--- src/rtl/stream_pkg.sv ---
// Shared types and helpers for the stream packet source.
package stream_pkg;

  // Two-state packet FSM: waiting for a command, or streaming beats.
  typedef enum logic {
    IDLE = 1'b0,
    SEND = 1'b1
  } state_t;

  // Width of a beat counter that must hold values 0..max_len inclusive.
  function automatic int len_w(input int max_len);
    return $clog2(max_len + 1);
  endfunction

endpackage

--- src/rtl/stream_beat_counter.sv ---
// Remaining-beat down-counter. The load value is clamped to MAX_LEN.
// is_last flags the beat whose remaining count is 1.
module stream_beat_counter
  import stream_pkg::*;
#(
  parameter int MAX_LEN = 256,
  localparam int LEN_W = len_w(MAX_LEN)
) (
  input  logic             clk,
  input  logic             rst,
  input  logic             load,
  input  logic [LEN_W-1:0] load_len,
  input  logic             dec,
  output logic [LEN_W-1:0] cnt,
  output logic             is_last
);

  localparam logic [LEN_W-1:0] MAX_CNT = LEN_W'(MAX_LEN);

  logic [LEN_W-1:0] cnt_q, cnt_d;

  // Next count: a load wins over a decrement; never decrement below zero.
  always_comb begin
    cnt_d = cnt_q;
    if (load) begin
      cnt_d = (load_len > MAX_CNT) ? MAX_CNT : load_len;
    end else if (dec && (cnt_q != '0)) begin
      cnt_d = cnt_q - 1'b1;
    end
  end

  // Count register, cleared asynchronously so an interrupted packet is dropped.
  always_ff @(posedge clk or posedge rst) begin
    if (rst) cnt_q <= '0;
    else     cnt_q <= cnt_d;
  end

  assign cnt     = cnt_q;
  assign is_last = (cnt_q == LEN_W'(1));

endmodule

--- src/rtl/stream_pkt_source.sv ---
// Command-driven packet generator: emits cmdLen beats of an arithmetic
// sequence (start, start+step, ...) on a valid/ready stream.
module stream_pkt_source
  import stream_pkg::*;
#(
  parameter int DATA_WIDTH = 32,
  parameter int MAX_LEN    = 256,
  localparam int LEN_W = len_w(MAX_LEN)
) (
  input  logic                  clk,
  input  logic                  reset,
  input  logic [DATA_WIDTH-1:0] cmdStart,
  input  logic [DATA_WIDTH-1:0] cmdStep,
  input  logic [LEN_W-1:0]      cmdLen,
  input  logic                  cmdValid,
  output logic                  cmdReady,
  output logic [DATA_WIDTH-1:0] dataOut,
  output logic                  dataOutValid,
  input  logic                  dataOutReady,
  output logic                  dataOutLast,
  output logic                  busy,
  output logic                  pktDone
);

  state_t                state_q, state_d;
  logic [DATA_WIDTH-1:0] data_q, data_d;
  logic [DATA_WIDTH-1:0] step_q, step_d;
  logic                  pkt_done_q, pkt_done_d;

  logic                  cnt_load;
  logic                  cnt_dec;
  logic                  cnt_last;
  logic [LEN_W-1:0]      cnt_unused;

  stream_beat_counter #(.MAX_LEN(MAX_LEN)) u_beat_cnt (
    .clk      (clk),
    .rst      (reset),
    .load     (cnt_load),
    .load_len (cmdLen),
    .dec      (cnt_dec),
    .cnt      (cnt_unused),
    .is_last  (cnt_last)
  );

  // FSM next state, accumulator update and done pulse. The data register
  // only advances on a beat handshake, so a stalled beat holds steady.
  always_comb begin
    state_d    = state_q;
    data_d     = data_q;
    step_d     = step_q;
    pkt_done_d = 1'b0;
    cnt_load   = 1'b0;
    cnt_dec    = 1'b0;
    case (state_q)
      IDLE: begin
        if (cmdValid) begin
          if (cmdLen == '0) begin
            // Empty packet: acknowledge it with a done pulse and no beats.
            pkt_done_d = 1'b1;
          end else begin
            data_d   = cmdStart;
            step_d   = cmdStep;
            cnt_load = 1'b1;
            state_d  = SEND;
          end
        end
      end
      SEND: begin
        if (dataOutReady) begin
          cnt_dec = 1'b1;
          data_d  = data_q + step_q;
          if (cnt_last) begin
            state_d    = IDLE;
            pkt_done_d = 1'b1;
          end
        end
      end
      default: state_d = IDLE;
    endcase
  end

  // State and datapath registers; reset abandons any packet in flight.
  always_ff @(posedge clk or posedge reset) begin
    if (reset) begin
      state_q    <= IDLE;
      data_q     <= '0;
      step_q     <= '0;
      pkt_done_q <= 1'b0;
    end else begin
      state_q    <= state_d;
      data_q     <= data_d;
      step_q     <= step_d;
      pkt_done_q <= pkt_done_d;
    end
  end

  // All handshake outputs come straight from registered state.
  assign cmdReady     = (state_q == IDLE);
  assign busy         = (state_q == SEND);
  assign dataOutValid = (state_q == SEND);
  assign dataOutLast  = (state_q == SEND) && cnt_last;
  assign dataOut      = data_q;
  assign pktDone      = pkt_done_q;

endmodule

--- config.mk ---
export PLATFORM = ihp-sg13g2
export DESIGN_NAME = stream_pkt_source
export DESIGN_NICKNAME = d
export VERILOG_FILES = /design/src/rtl/stream_pkg.sv /design/src/rtl/stream_beat_counter.sv /design/src/rtl/stream_pkt_source.sv
export SDC_FILE = /design/constraint.sdc
export NUM_CORES = 1
export LEC_CHECK = 0
export BUFFER_PORTS_ARGS = -buffer_cell sg13g2_buf_1
export CORE_MARGIN = 20
export CORE_UTILIZATION = 47
export CTS_BUF_LIST = sg13g2_buf_2
export CTS_CLUSTER_DIAMETER = 100
export CTS_CLUSTER_SIZE = 7
export DETAILED_ROUTE_END_ITERATION = 10
export PLACE_DENSITY = 0.7
export SYNTH_ARGS = -nofsm -noshare
export SYNTH_HDL_FRONTEND = slang
export SYNTH_SLANG_ARGS = --single-unit
export TNS_END_PERCENT = 50
--- constraint.sdc ---
create_clock -name clk -period 5.1 [get_ports clk]
set_input_delay 1.02 -clock clk [delete_from_list [all_inputs] [get_ports clk]]
set_output_delay 1.02 -clock clk [all_outputs]
set_load 0.1 [all_outputs]
Word-level counts from Yosys, hierarchy flattened:

Cells that the tools add are included.

* output and inout port bits: 37
* register bits: 75
* word-level logic and storage cells: 41

* add/sub/neg operators: 2
* $lt $le $gt $ge: 1
* eq/ne operators: 4
* muxes and demuxes: 20
* bitwise gates (word level): 2
* reduce and logical (&&, ||, !) cells: 7

Operators by type and width (count)
* $mux 32: 3
* $pmux 32 s2: 1
* $add 32x32->32: 1
* $mux 9: 3
* $mux 1: 11
* $eq 9x1->1 const B: 1
* $gt 9x9->1 const B: 1
* $logic_not 9->1: 1
* $reduce_bool 9->1: 1
* $sub 9x1->9 const B: 1
* $ne 2x2->1 const B: 3
* $reduce_and 3->1: 2
* $pmux 1 s2: 2
* $logic_and 1x1->1: 2
* $not 1->1: 2
* $reduce_bool 2->1: 1

Longest topological paths before layout:

Gate-level depths: netlist of run 1.

* word-level depth: 5
* gate-level depth with buffers: 14
* mapped depth without buffers: 12

By module:

Synthesis of run 1 repeated with hierarchy kept, for this count alone.

* cells, all modules: 682
* area, all modules: 9684.3 sq um

By module, submodules not included
* stream_pkt_source: times used 1, seq. area each 3233.3 sq um, area each 8644.8 sq um, cells an instance 610
* stream_beat_counter: times used 1, seq. area each 440.9 sq um, area each 1039.5 sq um, cells an instance 72

Worst setup path after synthesis of run 1:

OpenSTA, ideal clock, no wires.

* path type: flip-flop to output port
* from: register state_q, in the netlist busy
* to: output port dataOutLast
* stages on the path, launching flop included: 5
* required time: 4080 ps
* buffers on the path: 3
* slack: 2754 ps
* data arrival time: 1326 ps
* cells stage by stage: dfrbpq_1 -> buf_1 -> buf_1 -> buf_1 -> and2_1

* longest elaborated chain between the ends: 1

RTL lines
* start: declaration: line stream_pkt_source.sv:25 `state_t state_q, state_d;`
* start signal: assignment: line stream_pkt_source.sv:90 `state_q <= state_d;`
* $logic_and 1x1->1: line stream_pkt_source.sv:101 `assign dataOutLast = (state_q == SEND) && cnt_last;`
* end: declaration: line stream_pkt_source.sv:20 `output logic dataOutLast,`

No other way between the ends.

Worst setup path after layout of run 1:

* from: register u_beat_cnt.cnt_q[1], in the netlist u_beat_cnt.cnt[1]
* to: output port dataOutLast

* longest elaborated chain between the ends: 2

RTL lines
* start: declaration: line stream_beat_counter.sv:20 `logic [LEN_W-1:0] cnt_q, cnt_d;`
* start signal: assignment: line stream_beat_counter.sv:35 `else cnt_q <= cnt_d;`
* $eq 9x1->1: line stream_beat_counter.sv:39 `assign is_last = (cnt_q == LEN_W'(1));`
* $logic_and 1x1->1: line stream_pkt_source.sv:101

No other way between the ends.

==> results.md, run 1 <==
- In this run the worst setup path terminates at dataOutLast.
- The average instance in the mapped netlist occupies approximately 14 µm².
- The buffer count from post-CTS setup fixing is 0.
- The I/O pin count is 114.
- The total wirelength of the detailed-routed design is 20800 µm.
- Among all stages on the critical path, the largest delay is contributed by buf_1.
- Gates resized during post-CTS repair numbered 0.
- When the netlist entered floorplanning its net count stood at around 750.
- Of the cells placed in the final design, the portion with a size suffix greater than 1 is 0.0261.
- The reg-to-reg endpoint is dataOut[31].
- The H-tree was split into 4 levels.
- In this run, synthesis produced a sequential element count of between 70 and 80.
- The number of antenna violations at the first check in global routing was 0.
- After synthesis, the cell types taking the most area are dfrbpq_1 39%, o21ai_1 10%, mux2_1 5.1%.
- Global routing finished with a remaining overflow of 0.
- At the worst endpoint, the arrival time is approximately 1500 ps.
- The die is between 150 and 200 µm wide.
- Among all flip-flop cells after synthesis, the most frequent one is dfrbpq_1.
- The buffer type at the clock tree root is buf_2.
- Setup repair after global routing left no endpoint under its margin.
- The flow inserted 0 tap cells.
- With fillers left out, the area of the finished cells amounts to 10300 µm².
- Including well taps, the total number of placed cells is 783.
- The post-synthesis cell type count is 32.
- The type of destination of the critical path is an output pin.
- The remaining antenna violation count is 0.
- The most frequent cell after synthesis is o21ai_1.
- At the worst endpoint, the required time is between 4000 and 5000 ps.
- The count of standard-cell rows is 36.
- The area of the die is between 30000 and 40000 µm².
- The startpoint class of the critical path is a flip-flop.
- The number of hold violations in the final report is 0.
- The wire-length estimate of the detail-placed layout is ~17000 µm.
- After detailed routing, the Metal4 layer carries around 730 µm of wire.
- After clock tree synthesis, the clock-pin slew on the worst setup and hold paths is 70 ps.
- Entering global routing, the biggest net connects 17 pins.
- By startpoint and endpoint, the worst setup path is classified as flip-flop to output pin.
- The length of routed Metal3 wiring is 9130 µm.
- The number of DRC markers in iteration 0 is 416.
- Headroom to the max-slew limit came out at 0.820.
- The final reports fail on max-fanout violations.
- The worst-case reg-to-reg path depth is 12.
- For the pin with the worst max-slew slack, the measured transition is 452 ps.
- TritonCTS built the clock tree.
- For this block, the via count after detailed routing is approximately 5k.
- The antenna diode instance count is 0.
- The overall global routing resource usage is 0.0852.
- The starting density of the core is 0.488.
- Port buffering added about 110 buffers.
- Fill cells in the final layout number ~1.1k.
- The count of pins over their slew limit is 0.
- The number of max-fanout violations in the final report is 1.
- The flow ran to the end, but the final reports show violations.
- The sum of negative setup slack is 0 ps.
- The global-route wire length before repair is between 30000 and 40000 µm.
- In the synthesized netlist, the number of instances is 671.
- The number of global-route vias before repair was between 5k and 6k.
- Setup violations remaining at the end of the flow were counted as 0.
- Buffers inserted during clock tree synthesis total 17.
- The clock latency at the later pin of the worst-skew pair is about 330 ps.
- By count the netlist is led by 104 x o21ai_1, 75 x dfrbpq_1, 58 x nor2_1, 50 x inv_1.
- The critical path goes through nor4_1, nand3b_1, nor4_1, and2_1, buf_1.
- Registers take ~3700 µm².
- For this run, the register share of the synthesized area comes to 0.394.
- The final standard cell count with taps included and fillers excluded is ~810.
- The post-route Metal2 wirelength is around 11000 µm.
- The detailed-routing iteration count for the pre-antenna-repair pass is 5.
- The type of the most critical hold path is flip-flop to flip-flop.
- In the routed design, unresolved DRC markers number 0.
- The register-to-register path setup slack is between 2000 and 3000 ps.
- The number of violations of the max-capacitance limit is 0.
- The total placed instance area is just over 10000 µm².
- For this run, the number of Yosys warnings is 1.
- In the routed layout, each cell is associated on average with a via count of ~6.4.
- The top cell type by total area after synthesis is dfrbpq_1.
- The clock net in this run drives a total of 75 sinks.
- The post-synth design cell area is roughly 9300 µm².
- The placer congestion estimate is between 0.5 and 0.6.
- The worst path in the final design needs a cycle of about 2600 ps, including I/O delays and setup.
- The worst setup skew after layout is 11.7 ps.
- In this run the standard cell core region covers ~19000 µm².
- Of the post-synthesis cell area, the dominant cell type holds 0.394.
- The beginning of the worst register-to-register path is step_q[0].
- The area used by multi-input combinational logic is 5030 µm².
- In this design, the stage delay of the slowest critical-path cell is around 340 ps.
- The count of hold-fix buffers inserted at cts is 0.
- The cell occurring most often along the worst timing path is nor4_1.
- The area growth from synthesis to layout is 10.6%.
- The fmax is around 390 MHz.
- The floorplan step set the die height to roughly 180 µm.
- The beginning of the critical path is u_beat_cnt.cnt[1].
- No sink is reached through more buffers than the 2 on the longest clock path.
- The number of nets in the finished design is just under 900.
- The worst-path maximum fanout is 5.
- The final period utilization is 0.501.
- Dividing the detail-routed wire length by the instance count gives between 20 and 30 µm.
stage by stage:
step                      hold slack (ps)   util  setup WS [ps]
after floorplan                       276      -           2570
after global placement                295  0.530           2450
after detailed placement              308  0.530           2370
after CTS                             325  0.539           2490
after global routing                  348  0.539           2340
final                                 324  0.539           2540
cells in the final DEF, fill, tap and decap left out, drive strengths merged, types with 18 or more instances in the layout:
cell type	instances
buf	178
o21ai	104
dfrbpq	75
nor2	59
inv	55
nand2	48
a21oi	40
a22oi	36
nand3	33
mux2	26
and2	20
xnor2	18
routing by layer:
layer | up-vias | GRT usage | part of all wire
Metal3 | 179 | 0.133 | 0.44
Metal2 | 2323 | 0.218 | 0.53
Metal5 | - | 0 | 0
Metal1 | 2650 | - | -
Metal4 | 0 | 0 | 0.035
sequential cells by signal (all words and copies together) (netlist names):
| register | cells |
|---|---|
| pktDone | 1 |
| dataOut | 32 |
| busy | 1 |
| u_beat_cnt.cnt | 9 |
| step_q | 32 |
how the worst min path moves through the flow:
stage | from | end | cells past startpoint
after global placement | u_beat_cnt.cnt[7] | u_beat_cnt.cnt[7] | 2
after detailed placement | u_beat_cnt.cnt[4] | u_beat_cnt.cnt[4] | 2
after CTS | u_beat_cnt.cnt[4] | u_beat_cnt.cnt[4] | 2
after floorplan | u_beat_cnt.cnt[7] | u_beat_cnt.cnt[7] | 2
final | u_beat_cnt.cnt[4] | u_beat_cnt.cnt[4] | 2
after global routing | u_beat_cnt.cnt[4] | u_beat_cnt.cnt[4] | 2
area by class of cell:
class / count / area share
inverters: 50 / 0.0264
repair buffers: 161 / 0.113
clock inverters: 5 / 0.00264
flip-flops and latches: 75 / 0.356
clock buffers: 17 / 0.0149
multi-input cells: 497 / 0.487
cell families (layout without fill, tap and decap cells):
logic type | count (synthesis) | in the layout | share of synthesized area
xor gates and xnor gates | 34 | 34 | 0.0529
muxes | 26 | 26 | 0.0505
and+or+nand+nor | 230 | 230 | 0.214
AOI/OAI and AO/OA | 207 | 207 | 0.221
DFF | 75 | 75 | 0.394
buffers and inverters | 99 | 233 | 0.0682
critical path: cells and delay by family, from the launching register on:
kind / cells / cell delay, ps
buffers and inverters: 1 / 340
AND/OR/NAND/NOR: 4 / 640
flip-flops: 1 / 230
Power of run 1 is left out: the tool's default activity adds up to more than one toggle a clock period on the data nets, which glitch-free logic cannot reach.
==> run 2, diff against run 1 <==
- PLACE_DENSITY: 0.7 -> 0.73
- clock period: 5.1 -> 2.3 ns (I/O delays scaled with it)
==> run 2 against run 1 <==
The flow still finishes with violations (max-fanout violations). Final cell count grew 1.2%. Via count grew 0.95%. Hold slack lost 68 ps. Global-route usage grew 0.18 points. Wire length grew 1.5%. Utilization grew 0.57 points. Clock-buffer cell count is the same. Die area is the same. Critical path depth grew 8. Register-to-register slack lost 2600 ps.
==> results.md, run 2 (synthesis results as in run 1) <==
- The startpoint class of the critical path is a flip-flop.
- Of the available clock period, the critical path in the final layout requires 0.942.
- The synthesis-to-layout area growth is 11.7%.
- The number of clock sinks seen by CTS is 75 (unchanged).
- The antenna diode instance count is 0 (unchanged).
- The minimum setup slack after placement is 136 ps (-2240 ps).
- The number of hold violations in the final report is 0 (unchanged).
- The worst-margin pin slew was 446 ps (-6.29 ps).
- The clock-pin slew on the worst setup and hold paths was 70 ps (about the same).
- The detailed-routing iteration count for the pre-antenna-repair pass came to 5 (unchanged).
- The I/O pin count is 114 (unchanged).
- The die extent in y is 181 µm (unchanged).
- The deepest level of the CTS H-tree is 4 (unchanged).
- The placer congestion estimate is 0.539 (-2.3%).
- In this run the most used layer during global routing was Metal2.
- The type of destination of the critical path is a flip-flop.
- Timing would allow up to around 460 MHz.
- The average wire length per cell after detail routing came to 25.9 µm (+0.28%).
- The endpoint arrival time on the critical path is 2380 ps (+840 ps).
- Setup repair after global routing could not meet its margin everywhere.
- The Metal4 track utilization from global routing came to 0 (unchanged).
- The number of buffers added on ports is 113 (unchanged).
- The global-route wire length before repair is 33300 µm (+1.5%).
- The remaining antenna violation count came to 0 (unchanged).
- The final worst setup slack is 133 ps (-2410 ps).
- The starting density of the core was 0.488 (unchanged).
- The number of antenna violations at the first check in global routing is 0 (unchanged).
- The number of well-tap cells placed is 0 (unchanged).
- The area of the die was 32700 µm² (unchanged).
- The number of buffers between clock root and the deepest sink is 2 (unchanged).
- In this run the most critical hold path is launched from cmdStep[30].
- The total core area came to 19100 µm² (unchanged).
- The HPWL after detailed placement was 16800 µm (+0.58%).
- The type of the most critical hold path is primary input to flip-flop.
- The worst-case reg-to-reg path depth is 13 (+1).
- The detailed-route via count is 5201 (+0.95%).
- Following the worst setup path forward leads to its endpoint at dataOut[26].
- The worst-path maximum fanout came to 6 (+1).
- The clock buffer count from CTS is 17 (unchanged).
- The Metal2 routing resource usage after global routing is 0.227 (+0.00875).
- The register-to-register path setup slack is 130 ps (-2560 ps).
- The critical path class is flip-flop to flip-flop.
- The number of max-fanout violations in the final report is 1 (unchanged).
- The beginning of the worst register-to-register path is dataOut[6].
- The width of the die came to 181 µm (unchanged).
- The via density per instance is 6.38 (-0.29%).
- The count of hold-fix buffers inserted at cts is 0 (unchanged).
- The clock latency at the later pin of the worst-skew pair was 350 ps (+20 ps).
- The remaining max-slew budget at the tightest pin came to 0.822 (+0.00251).
- The worst setup skew after layout is 14.2 ps (+2.49 ps).
- The count of pins over their slew limit was 0 (unchanged).
- The remaining global-route overflow is 0 (unchanged).
- The overall global routing resource usage is 0.0870 (+0.00179).
- The number of nets in the finished design was 889 (+1.1%).
- The minimum hold slack was 256 ps (-67.9 ps).
- The number of DRC markers in iteration 0 is 365 (-12%).
- The total wirelength of the detailed-routed design was 21100 µm (+1.5%).
- The reg-to-reg endpoint is dataOut[26].
- The library cells used most frequently in the layout, excluding fill and tap cells, are 168 x buf_1, 104 x o21ai_1, 72 x dfrbpq_1, 58 x nor2_1, 55 x inv_1.
- The buffer type at the clock tree root is buf_2.
- The commonest non-fill, non-tap cell in the layout is buf_1.
- The number of remaining DRC errors is 0 (unchanged).
- The fraction of layout cells with a size suffix above 1 is 0.0344 (+0.00827).
- The Metal3 usage in global routing came to 0.132 (-0.000418).
- The pin count of the biggest net entering global routing is 17 (unchanged).
- The flow ran to the end, but the final reports show violations.
- The critical path required time is 2510 ps (-1570 ps).
- The final reports fail on max-fanout violations.
- The final-report setup violation count is 0 (unchanged).
- The count of standard-cell rows is 36 (unchanged).
- TritonCTS built the clock tree.
- The number of global-route vias before repair is 5057 (-0.63%).
- The number of violations of the max-capacitance limit was 0 (unchanged).
- The sum of negative setup slack is 0 ps (unchanged).
- The beginning of the critical path is dataOut[6].
- The final critical delay including setup and external delays is 2170 ps.
- The final cell utilization of the core came to 0.545 (+0.00569).
- The depth of the worst hold-timing path is 3 (+1).
-- run 2: cell types whose count changed in the layout (fill, tap and decap cells not counted) --
cell	change
dfrbpq_1	-3
nor4_2	+1
buf_2	+2
nor4_1	-1
buf_1	+7
buf_8	+1
dfrbpq_2	+3
-- run 2: cell type report --
| type | count | area [µm²] |
|---|---|---|
| multi-input cells | 497 | 5040 |
| repair buffers | 171 | 1260 |
| fillers | 1120 | 8710 |
| inverters | 50 | 272 |
| clock buffers | 17 | 154 |
| flip-flops and latches | 75 | 3680 |
| clock inverters | 5 | 27.2 |
-- run 2: how the worst min path moves through the flow --
stage	to
3_3_place_gp	u_beat_cnt.cnt[7]
2_1_floorplan	u_beat_cnt.cnt[7]
4_1_cts	step_q[30]
3_5_place_dp	u_beat_cnt.cnt[7]
6_report	step_q[30]
5_1_grt	step_q[30]
-- run 2: metal layers --
metal | routed length, µm | vias to the layer above
Metal1 | - | 2671
Metal2 | 11300 | 2366
Metal4 | 702 | 4
Metal3 | 9100 | 160
Metal5 | 46 | -
-- run 2: repair_timing --
item / in CTS / in global routing
setup buffers: 0 / 4
endpoints found under the hold margin: 0 / 0
endpoints found under the setup margin: 0 / 7
resized for setup: 0 / 4
-- run 2: critical path: stages, from the launching register on --
cell	delay, ps
dfrbpq_1	250
nand2_1	70
a221oi_1	190
nor2_1	140
or4_1	240
a221oi_1	150
buf_2	130
o21ai_1	110
a221oi_1	270
o21ai_1	100
nand3_1	70
xnor2_1	90
a21o_1	130
a22oi_1	90
-- run 2: through the flow --
| stage | cells | cell area (µm²) |
|---|---|---|
| finish | 815 | 10400 |
| global route | 815 | 10400 |
| CTS | 811 | 10400 |
| detailed placement | 789 | 10200 |
| global placement | 789 | 10200 |
| floorplan | 671 | 9340 |
Power of run 2 is left out for the same reason.
